**src/rtl/serial_rev_alu_seq_if.sv**
```systemverilog
// Handshake bundle between the operand/opcode source, the bit-serial ALU
// sequencer and the result consumer. The master is the source/consumer
// side and the slave is the sequencer.
interface serial_rev_alu_seq_if #(
  parameter int WIDTH = 16
);
  logic             in_valid;
  logic             in_ready;
  logic [WIDTH-1:0] in_a;
  logic [WIDTH-1:0] in_b;
  logic [2:0]       in_op;
  logic             out_valid;
  logic             out_ready;
  logic [WIDTH-1:0] out_result;
  logic             out_cout;
  logic             out_ovf;
  logic             out_zero;

  modport master (
    output in_valid, in_a, in_b, in_op, out_ready,
    input  in_ready, out_valid, out_result, out_cout, out_ovf, out_zero
  );

  modport slave (
    input  in_valid, in_a, in_b, in_op, out_ready,
    output in_ready, out_valid, out_result, out_cout, out_ovf, out_zero
  );
endinterface

```
**src/rtl/serial_rev_alu_seq.sv**
```systemverilog
// Bit-serial sequencer around one reversible 1-bit ALU slice. Operands are
// captured in IDLE, processed LSB first over WIDTH RUN cycles, and the
// result word plus flags are presented in HOLD until the consumer takes it.
module serial_rev_alu_seq #(
  parameter int WIDTH = 16,
  parameter int CNT_W = 5
) (
  input  logic                 clk,
  input  logic                 rst_n,
  serial_rev_alu_seq_if.slave  bus
);

  typedef enum logic [1:0] {
    IDLE = 2'd0,
    RUN  = 2'd1,
    HOLD = 2'd2
  } state_e;

  typedef enum logic [2:0] {
    OP_ADD   = 3'b000,
    OP_SUB   = 3'b001,
    OP_AND   = 3'b010,
    OP_OR    = 3'b011,
    OP_XOR   = 3'b100,
    OP_XNOR  = 3'b101,
    OP_NOTA  = 3'b110,
    OP_PASSB = 3'b111
  } op_e;

  // Feynman (CNOT) target output: q = a ^ b. The control passthrough is garbage.
  function automatic logic feynman(input logic a, input logic b);
    return a ^ b;
  endfunction

  // Toffoli target output: r = c ^ (a & b). Controls pass through as garbage.
  function automatic logic toffoli(input logic a, input logic b, input logic c);
    return c ^ (a & b);
  endfunction

  // Double Peres gate, {r, s} outputs only. With d=0, r is the full-adder sum
  // and s the carry; p and q are garbage.
  function automatic logic [1:0] dpg(input logic a, input logic b,
                                     input logic c, input logic d);
    logic r;
    logic s;
    r = a ^ b ^ c;
    s = ((a ^ b) & c) ^ (a & b) ^ d;
    return {r, s};
  endfunction

  state_e           state;
  op_e              op_q;
  logic [CNT_W-1:0] cnt;
  logic             carry;
  logic [WIDTH-1:0] a_sr;
  logic [WIDTH-1:0] b_sr;
  logic [WIDTH-1:0] r_sr;
  logic             out_valid_q;
  logic [WIDTH-1:0] out_result_q;
  logic             out_cout_q;
  logic             out_ovf_q;
  logic             out_zero_q;

  logic             b_eff;
  logic             sum_bit;
  logic             carry_gen;
  logic             xor_bit;
  logic             slice_bit;
  logic             arith;
  logic [WIDTH-1:0] r_next;

  // One slice evaluation on the current LSBs and carry.
  always_comb begin
    // NOTE: every always_comb output gets a default first so no path leaves it unassigned (no latch).
    slice_bit = 1'b0;
    arith     = (op_q == OP_ADD) || (op_q == OP_SUB);
    // SUB adds ~B with carry-in 1; the inversion is a Feynman with control tied high.
    b_eff     = (op_q == OP_SUB) ? feynman(1'b1, b_sr[0]) : b_sr[0];
    {sum_bit, carry_gen} = dpg(a_sr[0], b_eff, carry, 1'b0);
    xor_bit   = feynman(a_sr[0], b_sr[0]);
    case (op_q)
      OP_ADD,
      OP_SUB:   slice_bit = sum_bit;
      OP_AND:   slice_bit = toffoli(a_sr[0], b_sr[0], 1'b0);
      // (a ^ b) ^ (a & b) == a | b
      OP_OR:    slice_bit = toffoli(a_sr[0], b_sr[0], xor_bit);
      OP_XOR:   slice_bit = xor_bit;
      OP_XNOR:  slice_bit = feynman(1'b1, xor_bit);
      OP_NOTA:  slice_bit = feynman(1'b1, a_sr[0]);
      OP_PASSB: slice_bit = b_sr[0];
      default:  slice_bit = 1'b0;
    endcase
    r_next = {slice_bit, r_sr[WIDTH-1:1]};
  end

  // Sequencer FSM with registered result and flags.
  always_ff @(posedge clk or negedge rst_n) begin
    if (!rst_n) begin
      state        <= IDLE;
      op_q         <= OP_ADD;
      cnt          <= '0;
      carry        <= 1'b0;
      a_sr         <= '0;
      b_sr         <= '0;
      r_sr         <= '0;
      out_valid_q  <= 1'b0;
      out_result_q <= '0;
      out_cout_q   <= 1'b0;
      out_ovf_q    <= 1'b0;
      out_zero_q   <= 1'b0;
    end else begin
      // NOTE: sequential state uses non-blocking assignments so every register samples pre-edge values.
      case (state)
        IDLE: begin
          if (bus.in_valid) begin
            a_sr  <= bus.in_a;
            b_sr  <= bus.in_b;
            op_q  <= op_e'(bus.in_op);
            carry <= (bus.in_op == OP_SUB);
            cnt   <= '0;
            r_sr  <= '0;
            state <= RUN;
          end
        end
        RUN: begin
          a_sr <= {1'b0, a_sr[WIDTH-1:1]};
          b_sr <= {1'b0, b_sr[WIDTH-1:1]};
          r_sr <= r_next;
          if (arith) carry <= carry_gen;
          if (cnt == CNT_W'(WIDTH - 1)) begin
            // Here the carry register still holds the carry into the MSB.
            out_result_q <= r_next;
            out_cout_q   <= arith & carry_gen;
            out_ovf_q    <= arith & (carry ^ carry_gen);
            out_zero_q   <= (r_next == '0);
            out_valid_q  <= 1'b1;
            state        <= HOLD;
          end else begin
            cnt <= cnt + 1'b1;
          end
        end
        HOLD: begin
          if (bus.out_ready) begin
            out_valid_q <= 1'b0;
            state       <= IDLE;
          end
        end
        default: state <= IDLE;
      endcase
    end
  end

  assign bus.in_ready   = (state == IDLE);
  assign bus.out_valid  = out_valid_q;
  assign bus.out_result = out_result_q;
  assign bus.out_cout   = out_cout_q;
  assign bus.out_ovf    = out_ovf_q;
  assign bus.out_zero   = out_zero_q;

endmodule

```
**src/flat_wrapper.sv**
```systemverilog
// flat-port wrapper written by rule: the top's interface ports become plain ports
module serial_rev_alu_seq_flat 
#(
  parameter int WIDTH = 16,
  parameter int CNT_W = 5
)
  (clk, rst_n, bus_in_valid, bus_in_a, bus_in_b, bus_in_op, bus_out_ready, bus_in_ready, bus_out_valid, bus_out_result, bus_out_cout, bus_out_ovf, bus_out_zero);
  serial_rev_alu_seq_if #(.WIDTH(WIDTH)) bus_i ();
  input  logic clk;
  input  logic rst_n;
  input wire logic [$bits(bus_i.in_valid)-1:0] bus_in_valid;
  input wire logic [$bits(bus_i.in_a)-1:0] bus_in_a;
  input wire logic [$bits(bus_i.in_b)-1:0] bus_in_b;
  input wire logic [$bits(bus_i.in_op)-1:0] bus_in_op;
  input wire logic [$bits(bus_i.out_ready)-1:0] bus_out_ready;
  output wire logic [$bits(bus_i.in_ready)-1:0] bus_in_ready;
  output wire logic [$bits(bus_i.out_valid)-1:0] bus_out_valid;
  output wire logic [$bits(bus_i.out_result)-1:0] bus_out_result;
  output wire logic [$bits(bus_i.out_cout)-1:0] bus_out_cout;
  output wire logic [$bits(bus_i.out_ovf)-1:0] bus_out_ovf;
  output wire logic [$bits(bus_i.out_zero)-1:0] bus_out_zero;
  assign bus_i.in_valid = bus_in_valid;
  assign bus_i.in_a = bus_in_a;
  assign bus_i.in_b = bus_in_b;
  assign bus_i.in_op = bus_in_op;
  assign bus_i.out_ready = bus_out_ready;
  assign bus_in_ready = bus_i.in_ready;
  assign bus_out_valid = bus_i.out_valid;
  assign bus_out_result = bus_i.out_result;
  assign bus_out_cout = bus_i.out_cout;
  assign bus_out_ovf = bus_i.out_ovf;
  assign bus_out_zero = bus_i.out_zero;
  serial_rev_alu_seq #(.WIDTH(WIDTH), .CNT_W(CNT_W)) u_core (.clk(clk), .rst_n(rst_n), .bus(bus_i));
endmodule
```
**config.mk**
```make
export PLATFORM = asap7
export DESIGN_NAME = serial_rev_alu_seq_flat
export DESIGN_NICKNAME = d
export VERILOG_FILES = /design/src/rtl/serial_rev_alu_seq_if.sv /design/src/rtl/serial_rev_alu_seq.sv /design/src/flat_wrapper.sv
export SDC_FILE = /design/constraint.sdc
export NUM_CORES = 1
export LEC_CHECK = 0
export BUFFER_PORTS_ARGS = -buffer_cell BUFx4_ASAP7_75t_R
export CAP_MARGIN = 0
export CORE_ASPECT_RATIO = 1.5
export CORE_UTILIZATION = 45
export CORNER = TC
export DETAILED_ROUTE_END_ITERATION = 8
export GPL_ROUTABILITY_DRIVEN = 0
export PLACE_DENSITY = 0.76
export SLEW_MARGIN = 20
export SYNTH_ARGS = -nofsm -noshare
export SYNTH_HDL_FRONTEND = slang
export SYNTH_SLANG_ARGS = --single-unit
```
**constraint.sdc**
```tcl
# times in ps, capacitances in fF
create_clock -name clk -period 765 [get_ports clk]
set_input_delay 191.25 -clock clk [delete_from_list [all_inputs] [get_ports clk]]
set_output_delay 191.25 -clock clk [all_outputs]
set_load 1 [all_outputs]
```
==> results of run 1 <==
final cells by class:
type / instances / area share [%]
clock buffer: 12 / 2.03
clock inverter: 4 / 0.487
inverter: 62 / 4.07
multi-input combinational: 202 / 32.2
sequential: 78 / 43.0
tap: 100 / 4.24
tie: 78 / 4.96
timing repair buffer: 61 / 9.00
through the flow:
| step | total power [mW] | std cells |
|---|---|---|
| finish | 0.653 | 597 |
| floorplan | 0.532 | 444 |
| global placement | 0.573 | 581 |
| global route | 0.681 | 597 |
| CTS | 0.656 | 597 |
| detailed placement | 0.580 | 581 |
path summary, 6_finish.rpt:
check                                            end  slack, ps  cells past startpoint
max                                     bus_in_ready        328                      3
min in group asynchronous            u_core.a_sr[10]        152                      1
max reg2reg                          u_core.r_sr[15]        418                      7
min reg2reg                           u_core.a_sr[3]         56                      1
max in group asynchronous  u_core.bus.out_result[12]        551                      1
min                                   u_core.a_sr[3]         56                      1
state kept, by name, summed over array words and instances, names as in the netlist:
name	cells
u_core.bus.out_result	16
u_core.r_sr	15
u_core.bus.out_ovf	1
u_core.bus.out_valid	1
u_core.carry	1
u_core.cnt	5
u_core.bus.out_zero	1
u_core.a_sr	16
u_core.b_sr	16
u_core.op_q	3
u_core.state	2
u_core.bus.out_cout	1
worst max-delay path, cell delays in order, from the launching register on:
cell and delay, ps:
DFFASRHQNx1_ASAP7_75t_R 59, BUFx3_ASAP7_75t_R 50, AND2x2_ASAP7_75t_R 41, BUFx4_ASAP7_75t_R 27
kinds of logic (layout without fill, tap and decap cells):
logic type | after synthesis | after routing | share of synthesized area (%)
compound gates | 112 | 112 | 23.2
buf+inv | 86 | 139 | 8.97
simple gates | 85 | 85 | 14.3
flops | 78 | 78 | 52.0
xor+xnor | 4 | 4 | 1.15
fa+ha+maj | 1 | 1 | 0.359
other cells | 1 | 78 | 0.0769
cell usage in the layout (no fill, tap or decap), drive strengths merged:
cell       Yosys  routed
OA21          17      17
OAI22         17      17
NOR2           3       3
OR5            1       1
AOI211         1       1
AO32           2       2
XOR2           1       1
AO22           1       1
XNOR2          3       3
AND4           8       8
OR3           35      35
INV           62      66
NOR3           2       2
AND5           2       2
AND2           7       7
OA211         32      32
BUF           24      73
AO21           6       6
NAND2         19      19
DFFASRHQN     78      78
OR4            2       2
TIEHI          1      78
AND3           5       5
OAI21          4       4
AOI21         32      32
FA             1       1
OR2            1       1
per-layer routing:
metal / GRT usage, % / vias to the layer above
M2: 14.3 / 2127
M5: 2.50 / 0
M4: 2.74 / 32
M6: 0 / 0
M1: - / 1423
M3: 15.5 / 199
M7: 0 / -
report_power, final:
| part | total [mW] | switching, mW | internal [mW] |
|---|---|---|---|
| combinational | 0.320 | 0.148 | 0.171 |
| sequential | 0.255 | 0.0544 | 0.201 |
| clock | 0.0782 | 0.0425 | 0.0357 |
| total | 0.653 | 0.245 | 0.408 |
==> metrics, run 1 <==
status=finished, final reports clean; number of distinct library cell variants in the gate-level netlist after synthesis=38; multi-input combinational cell area=between 20 and 25 um^2; die area=between 150 and 200 um^2; overall overflow remaining after global route=0; average cell area after synthesis=between 0.15 and 0.2 um^2; post-route cell area=~70 um^2; area share of the largest cell type after synthesis=between 50% and 60%; aggregate routed wire length=just under 1 mm; Final nets=approximately 530; arrival time at the worst endpoint=around 250 ps; Die Height=15.8 um; worst-margin pin slew=216 ps; Worst Path Required=574 ps; number of nets with antenna violations after routing=0; proportion of synthesized chip area in sequential cells=around half; detailed-route DRC error count=0; Leak Pwr=roughly 42 nW; fraction of layout cells with a size suffix above 1=~29%; number of clock buffers inserted by TritonCTS=9; total of endpoints with negative setup slack in the final report=0; portion of the clock cycle consumed by the worst path in the final layout=between 50% and 60%; Gate Count Post-Synth=367; Period minus WS final=about 440 ps; Root Buffer Master=BUFx4_ASAP7_75t_R; cell types with the highest counts after synthesis=DFFASRHQNx1_ASAP7_75t_R (78), INVx1_ASAP7_75t_R (60), OR3x1_ASAP7_75t_R (35); DR WL/cell=approximately 1.6 um; buffer depth of the longest clock path=2; worst-case headroom to the max-slew limit=32.5%; Cell Area, Placed=approximately 67 um^2; kind of start point of the critical path=register; Slew Limit Fails=0; total negative slack for setup checks=0 ps; fill count=664; Post-Place Worst Slack=342 ps; core area=between 100 and 150 um^2; cell type with the highest aggregate area in the netlist=DFFASRHQNx1_ASAP7_75t_R; flops & latches, synth=slightly below 80; hold wc startpoint=u_core.a_sr[3]; kind of path behind the tightest hold check=reg -> reg; startpoint of the most critical setup path=u_core.state[0]; max-capacitance violation count=0; via-per-instance ratio=around 6.3; drt first pass iters=4; synth top area cells=DFFASRHQNx1_ASAP7_75t_R (52%), AOI21x1_ASAP7_75t_R (6.6%), OA211x2_ASAP7_75t_R (6.6%), OR3x1_ASAP7_75t_R (5.4%), INVx1_ASAP7_75t_R (4.6%); area of all sequential standard cells=about 30 um^2; via count=between 3000 and 4000; Syn. warnings=1; Final Util=about 56%; total routing resource utilization after global routing=under 10%; hold-fix buffer count after cts=0; total number of clock tree sinks=78; layout-stage area growth over the synthesis result=20.9%; floorplan die width=around 11 um; Final Hold Violating Endpoints=0; worst ir drop on vdd=around 0.0023 V; number of global-route vias before repair=roughly 3700; clock transition at the registers of the reported paths=24 ps; crit path capture type=primary output; WS Path Type=reg -> out; source of the worst register-to-register timing path=u_core.op_q[2]; number of gates given a new drive strength after cts=0; Async SR Flop Fraction=100%; starting density of the core=46.2%; TritonCTS clock tree=built; most used flip-flop cell after synthesis=DFFASRHQNx1_ASAP7_75t_R; fmax=2.29 GHz; Setup Buffers After CTS=0; level count of the clock H-tree=3; HPWL after detailed placement=679 um; final worst-path setup slack=between 300 and 400 ps; top layer used by detailed routing=M5; largest fanout of any net on the critical path=37; global-route wire length before repair=between 1.5 and 2 mm; power density normalized to cell area=between 9000 and 10000 nW/um^2; count of buffers from port buffering=just under 60; number of diodes=0; length of routed M4 wiring=91 um; setup clock skew after layout=around 4.0 ps; pin count of the biggest net entering global routing=between 70 and 80; first-iteration detailed-routing DRC count=about 110; unrepaired setup endpoints after global routing=no; tightest hold margin=between 50 and 60 ps; num ports=60; WL M3=~520 um; number of placement rows=50; M2 WL=about 330 um; most common cell in the synthesized netlist=DFFASRHQNx1_ASAP7_75t_R; clock latency on the worst-skew pair=roughly 63 ps; cell area after synthesis=56.9 um^2
Note: power is estimated with default switching activity, not from simulation.
==> inputs of run 2 (changes only) <==
- clock period: 765 -> 440 ps (I/O delays scaled with it)
==> run 2 against run 1 <==
  * Critical path type unchanged
  * Clock power rose by 80%
  * Count of clock-buffer cells in the layout down 1
  * Power is 75% higher
==> metrics, run 2 (same netlist as run 1, synthesis figures left out) <==
GR Layer Usage M3=15.5% (+0.052 points); DR WL/cell=1.66 um (+2.4%); clock latency on the worst-skew pair=64 ps (about the same); total of endpoints with negative setup slack in the final report=0 (unchanged); first-iteration detailed-routing DRC count=130 (+14%); buffer depth of the longest clock path=2 (unchanged); number of standard cells in the final layout excluding fillers=597 (unchanged); level count of the clock H-tree=3 (unchanged); number of nets with antenna violations after routing=0 (unchanged); fraction of layout cells with a size suffix above 1=28.6% (unchanged); pin count of the biggest net entering global routing=79 (unchanged); kind of path behind the tightest hold check=reg -> reg; crit path capture type=primary output; WS Path Type=reg -> out; length of routed M4 wiring=91 um (unchanged); hold-fix buffer count after cts=0 (unchanged); arrival time at the worst endpoint=274 ps (+29 ps); TritonCTS clock tree=built; status=finished, final reports clean; via count=3764 (-0.45%); number of placement rows=50 (unchanged); number of diodes=0 (unchanged); total number of clock tree sinks=78 (unchanged); largest fanout of any net on the critical path=36 (-2.7%); M2 WL=342 um (+4.6%); global-route track usage on M2=15.0% (+0.69 points); total routing resource utilization after global routing=7.28% (+0.10 points); Final Hold Violating Endpoints=0 (unchanged); number of gates given a new drive strength after cts=0 (unchanged); via-per-instance ratio=6.30 (-0.45%); Final Util=56.0% (+0.11 points); number of clock buffers inserted by TritonCTS=9 (unchanged); Setup Buffers After CTS=0 (unchanged); count of buffers from port buffering=59 (unchanged); die area=176 um^2 (unchanged); overall overflow remaining after global route=0 (unchanged); Die Height=15.8 um (unchanged); num ports=60 (unchanged); number of global-route vias before repair=3721 (-0.43%); peak-usage layer in the global routing report=M3; worst-case headroom to the max-slew limit=34.1% (+1.7 points); clock transition at the registers of the reported paths=26 ps (about the same); core area=123 um^2 (unchanged); drt first pass iters=3 (-1); HPWL after detailed placement=689 um (+1.5%); fmax=approximately 2.6 GHz; instance count after placement with tap cells included=581 (unchanged); aggregate routed wire length=994 um (+2.4%); max-capacitance violation count=0 (unchanged); Worst Path Required=330 ps (-244 ps); Final nets=532 (unchanged); Leak Pwr=42.8 nW (+0.72%); total negative slack for setup checks=0 ps (unchanged); floorplan die width=11.2 um (unchanged); detailed-route DRC error count=0 (unchanged); portion of the clock cycle consumed by the worst path in the final layout=87.3%; Slew Limit Fails=0 (unchanged); global-route wire length before repair=1.68 mm (+1.1%); Period minus WS final=between 300 and 400 ps; starting density of the core=46.2% (unchanged); worst ir drop on vdd=0.00403 V (+74%); worst-margin pin slew=211 ps (-5.31 ps); M4 Track Usage GR=2.46% (-0.28 points); leading cell types in the layout, fill and taps excluded=DFFASRHQNx1_ASAP7_75t_R (78), TIEHIx1_ASAP7_75t_R (78), BUFx4_ASAP7_75t_R (68), INVx1_ASAP7_75t_R (60), OR3x1_ASAP7_75t_R (35); layout-stage area growth over the synthesis result=21.2%; power density normalized to cell area=16600 nW/um^2 (+75%); Root Buffer Master=BUFx4_ASAP7_75t_R; setup clock skew after layout=3.81 ps (-0.170 ps); unrepaired setup endpoints after global routing=no; WL M3=524 um (+1.6%); kind of start point of the critical path=register
## run 2: report_power, final
part / internal [mW] / leakage, nW / switching, mW
combinational: 0.299 / 27.2 / 0.258
sequential: 0.349 / 13.3 / 0.0974
clock: 0.0621 / 2.28 / 0.0793
total: 0.710 / 42.8 / 0.434
## run 2: path summary, 6_finish.rpt
path	startpoint	slack [ps]	end	cells after the start
max	u_core.state[0]	56	bus_in_ready	3
min reg2reg	u_core.a_sr[1]	57	u_core.a_sr[1]	1
max in group asynchronous	rst_n	312	u_core.bus.out_result[6]	1
min	u_core.a_sr[1]	57	u_core.a_sr[1]	1
max reg2reg	u_core.op_q[2]	90	u_core.r_sr[15]	7
min in group asynchronous	rst_n	69	u_core.a_sr[10]	1
## run 2: per-layer routing
layer / part of all wire, % / up-vias
M1: - / 1423
M2: 34 / 2106
M3: 53 / 204
M4: 9.2 / 31
M5: 3.5 / 0
M6: 0 / 0
M7: 0 / -
## run 2: per-stage QoR
stage                     setup WS [ps]  instance area, um^2  hold WS, ps  total power [mW]
after floorplan                     121                 60.3         55.0             0.926
after global placement             99.3                 67.1         57.0             0.997
after detailed placement           97.2                 67.1         57.6              1.01
after CTS                          57.5                 68.9         56.9              1.15
after global routing               47.4                 68.9         58.1              1.19
final                              56.0                 68.9         56.7              1.14
## run 2: critical path, cell delays in order, from the launching register on
cell and delay [ps]:
DFFASRHQNx1_ASAP7_75t_R 81, BUFx3_ASAP7_75t_R 57, AND2x2_ASAP7_75t_R 39, BUFx4_ASAP7_75t_R 27
## run 2: cell type report
class / instances / area (um^2)
fill: 666 / 54.3
clock inverter: 5 / 0.481
timing repair buffer: 61 / 6.25
multi-input combinational: 202 / 22.2
sequential: 78 / 29.6
tap: 100 / 2.92
clock buffer: 11 / 1.33
inverter: 62 / 2.80
tie: 78 / 3.41
==> inputs of run 3 (changes only) <==
- clock period: 440 -> 410 ps (I/O delays scaled with it)
==> run 3 against run 2 <==
  * Combinational power up 6.6%
  * Routed wire length down 2.1%
  * Hold slack worse by 0.39 ps
  * Core utilization about the same
  * First-iteration DRC count down 22%
  * Critical path depth unchanged
  * Via count down 0.69%
  * Non-clock buffer count up 2
  * Highest routed layer unchanged
  * Worst setup slack worse by 44 ps
==> metrics, run 3 (same netlist as run 1, synthesis figures left out) <==
worst hold path endpoint=u_core.a_sr[6]; detailed-route DRC error count=0 (unchanged); pin count of the biggest net entering global routing=79 (unchanged); total of endpoints with negative setup slack in the final report=0 (unchanged); Period minus WS final=between 300 and 400 ps; DR WL/cell=1.62 um (-2.4%); aggregate routed wire length=973 um (-2.1%); fill count=638 (-4.2%); HPWL after detailed placement=689 um (about the same); number of global-route vias before repair=3705 (-0.43%); hold-fix buffer count after cts=0 (unchanged); number of placement rows=50 (unchanged); critical register-to-register path endpoint=u_core.r_sr[15]; via count=3738 (-0.69%); total routing resource utilization after global routing=7.14% (-0.14 points); total number of clock tree sinks=78 (unchanged); hold wc startpoint=u_core.a_sr[6]; largest fanout of any net on the critical path=27 (-25%); starting density of the core=46.2% (unchanged); slowest cell on the critical path=DFFASRHQNx1_ASAP7_75t_R; worst hold path cell count=1 (unchanged); source of the worst register-to-register timing path=u_core.op_q[2]; Root Buffer Master=BUFx4_ASAP7_75t_R; Die Height=15.8 um (unchanged); r2r worst-path depth=7 (unchanged); global-route track usage on M2=14.4% (-0.58 points); number of diodes=0 (unchanged); level count of the clock H-tree=3 (unchanged); floorplan die width=11.2 um (unchanged); Crit path buffers/inverters=2 (unchanged); list of cells traversed by the critical path=BUFx3 -> AND2x2 -> BUFx4; peak-usage layer in the global routing report=M3; Final Hold Violating Endpoints=0 (unchanged); via-per-instance ratio=6.24 (-1.0%); crit-path leading delay family=flip-flops; Setup Buffers After CTS=0 (unchanged); multi-input combinational cell area=22.2 um^2 (unchanged); portion of the clock cycle consumed by the worst path in the final layout=between 90% and 100%; power consumption=1.22 mW (+6.7%); buffer depth of the longest clock path=2 (unchanged); M4 Track Usage GR=2.28% (-0.18 points); status=finished, final reports clean; crit path capture type=primary output; num ports=60 (unchanged); core area=123 um^2 (unchanged); first-iteration detailed-routing DRC count=102 (-22%); slowest cell delay on critical path=105 ps (+24 ps); GR Layer Usage M3=15.1% (-0.38 points); kind of start point of the critical path=register; WS Path Type=reg -> out; clock latency on the worst-skew pair=64 ps (about the same); TritonCTS clock tree=built; number of clock buffers inserted by TritonCTS=9 (unchanged); count of buffers from port buffering=59 (unchanged); clock transition at the registers of the reported paths=25 ps (about the same); kind of path behind the tightest hold check=reg -> reg; overall overflow remaining after global route=0 (unchanged); Slew Limit Fails=0 (unchanged); drt first pass iters=4 (+1); die area=176 um^2 (unchanged); total negative slack for setup checks=0 ps (unchanged); power density normalized to cell area=17700 nW/um^2 (+6.6%); global-route wire length before repair=1.65 mm (-2.0%); number of nets with antenna violations after routing=0 (unchanged); layout-stage area growth over the synthesis result=21.2% (about the same); leading cell types in the layout, fill and taps excluded=DFFASRHQNx1_ASAP7_75t_R (78), TIEHIx1_ASAP7_75t_R (78), BUFx4_ASAP7_75t_R (68), INVx1_ASAP7_75t_R (60), OR3x1_ASAP7_75t_R (35); worst-case headroom to the max-slew limit=35.4% (+1.3 points); area of all sequential standard cells=29.6 um^2 (unchanged); Worst Path Required=308 ps (-23 ps); M2 WL=318 um (-7.0%); Leak Pwr=42.9 nW (+0.12%); WL M3=510 um (-2.7%); Final nets=534 (+0.38%); worst-margin pin slew=207 ps (-4.05 ps); number of gates given a new drive strength after cts=0 (unchanged); length of routed M4 wiring=101 um (+11%); fmax=2.51 GHz; worst setup slack for register-to-register paths=57 ps (-33 ps); arrival time at the worst endpoint=296 ps (+22 ps); max-capacitance violation count=0 (unchanged); setup clock skew after layout=4.37 ps (+0.566 ps); fraction of layout cells with a size suffix above 1=28.9% (+0.29 points); worst ir drop on vdd=0.00417 V (+3.5%); unrepaired setup endpoints after global routing=no
==> run 3: cell count changes in the layout (fill, tap and decap cells not counted) <==
cell                previous run  this run
BUFx6f_ASAP7_75t_R             1         0
BUFx2_ASAP7_75t_R              0         1
BUFx3_ASAP7_75t_R              1         4
INVx5_ASAP7_75t_R              1         0
INVx3_ASAP7_75t_R              0         1
INVx6_ASAP7_75t_R              2         1
==> run 3: worst reg2reg max path, stage delays in order (launching register included) <==
cell and delay, ps:
DFFASRHQNx1_ASAP7_75t_R 89, NAND2x1_ASAP7_75t_R 37, OR2x2_ASAP7_75t_R 28, XNOR2x2_ASAP7_75t_R 37, FAx1_ASAP7_75t_R 46, NOR2x1_ASAP7_75t_R 19
OR5x1_ASAP7_75t_R 56, OAI22x1_ASAP7_75t_R 19
==> run 3: power breakdown <==
group	switching, mW	internal (mW)	total [mW]
clock	0.0792	0.0666	0.146
combinational	0.272	0.321	0.594
sequential	0.107	0.374	0.481
==> run 3: worst max-delay path by stage <==
| stage | slack (ps) | startpoint | end | depth (start not counted) |
|---|---|---|---|---|
| 2_1_floorplan | 91 | u_core.op_q[2] | u_core.r_sr[15] | 8 |
| 3_3_place_gp | 71 | u_core.op_q[2] | u_core.bus.out_zero | 7 |
| 3_5_place_dp | 66 | u_core.op_q[2] | u_core.bus.out_result[15] | 7 |
| 4_1_cts | 13 | u_core.state[0] | bus_in_ready | 3 |
| 5_1_grt | 3 | u_core.state[0] | bus_in_ready | 3 |
| 6_report | 12 | u_core.state[0] | bus_in_ready | 3 |
==> run 3: layout make-up <==
type | instances | area share [%]
Timing Repair Buffer | 63 | 9.23
Clock buffer | 12 | 2.03
Tie cell | 78 | 4.95
Clock inverter | 4 | 0.486
Inverter | 62 | 4.06
Multi-Input combinational cell | 202 | 32.2
Sequential cell | 78 | 42.9
Tap cell | 100 | 4.23
==> run 3: through the flow <==
stage	cells	hold slack [ps]	area, um^2	utilization (%)	worst slack, ps
detailed placement	583	57.2	67.3	54.6	66.2
floorplan	444	55.0	60.3	-	91.4
finish	599	56.4	69.0	56.0	11.7
global route	599	58.2	69.0	56.0	2.75
CTS	599	56.5	69.0	56.0	13.4
global placement	583	57.0	67.3	54.6	70.9
==> run 3: metal layers <==
metal / vias up / part of all wire (%)
M6: 0 / 0
M7: - / 0
M4: 35 / 10
M5: 0 / 4.4
M3: 221 / 52
M2: 2055 / 33
M1: 1427 / -
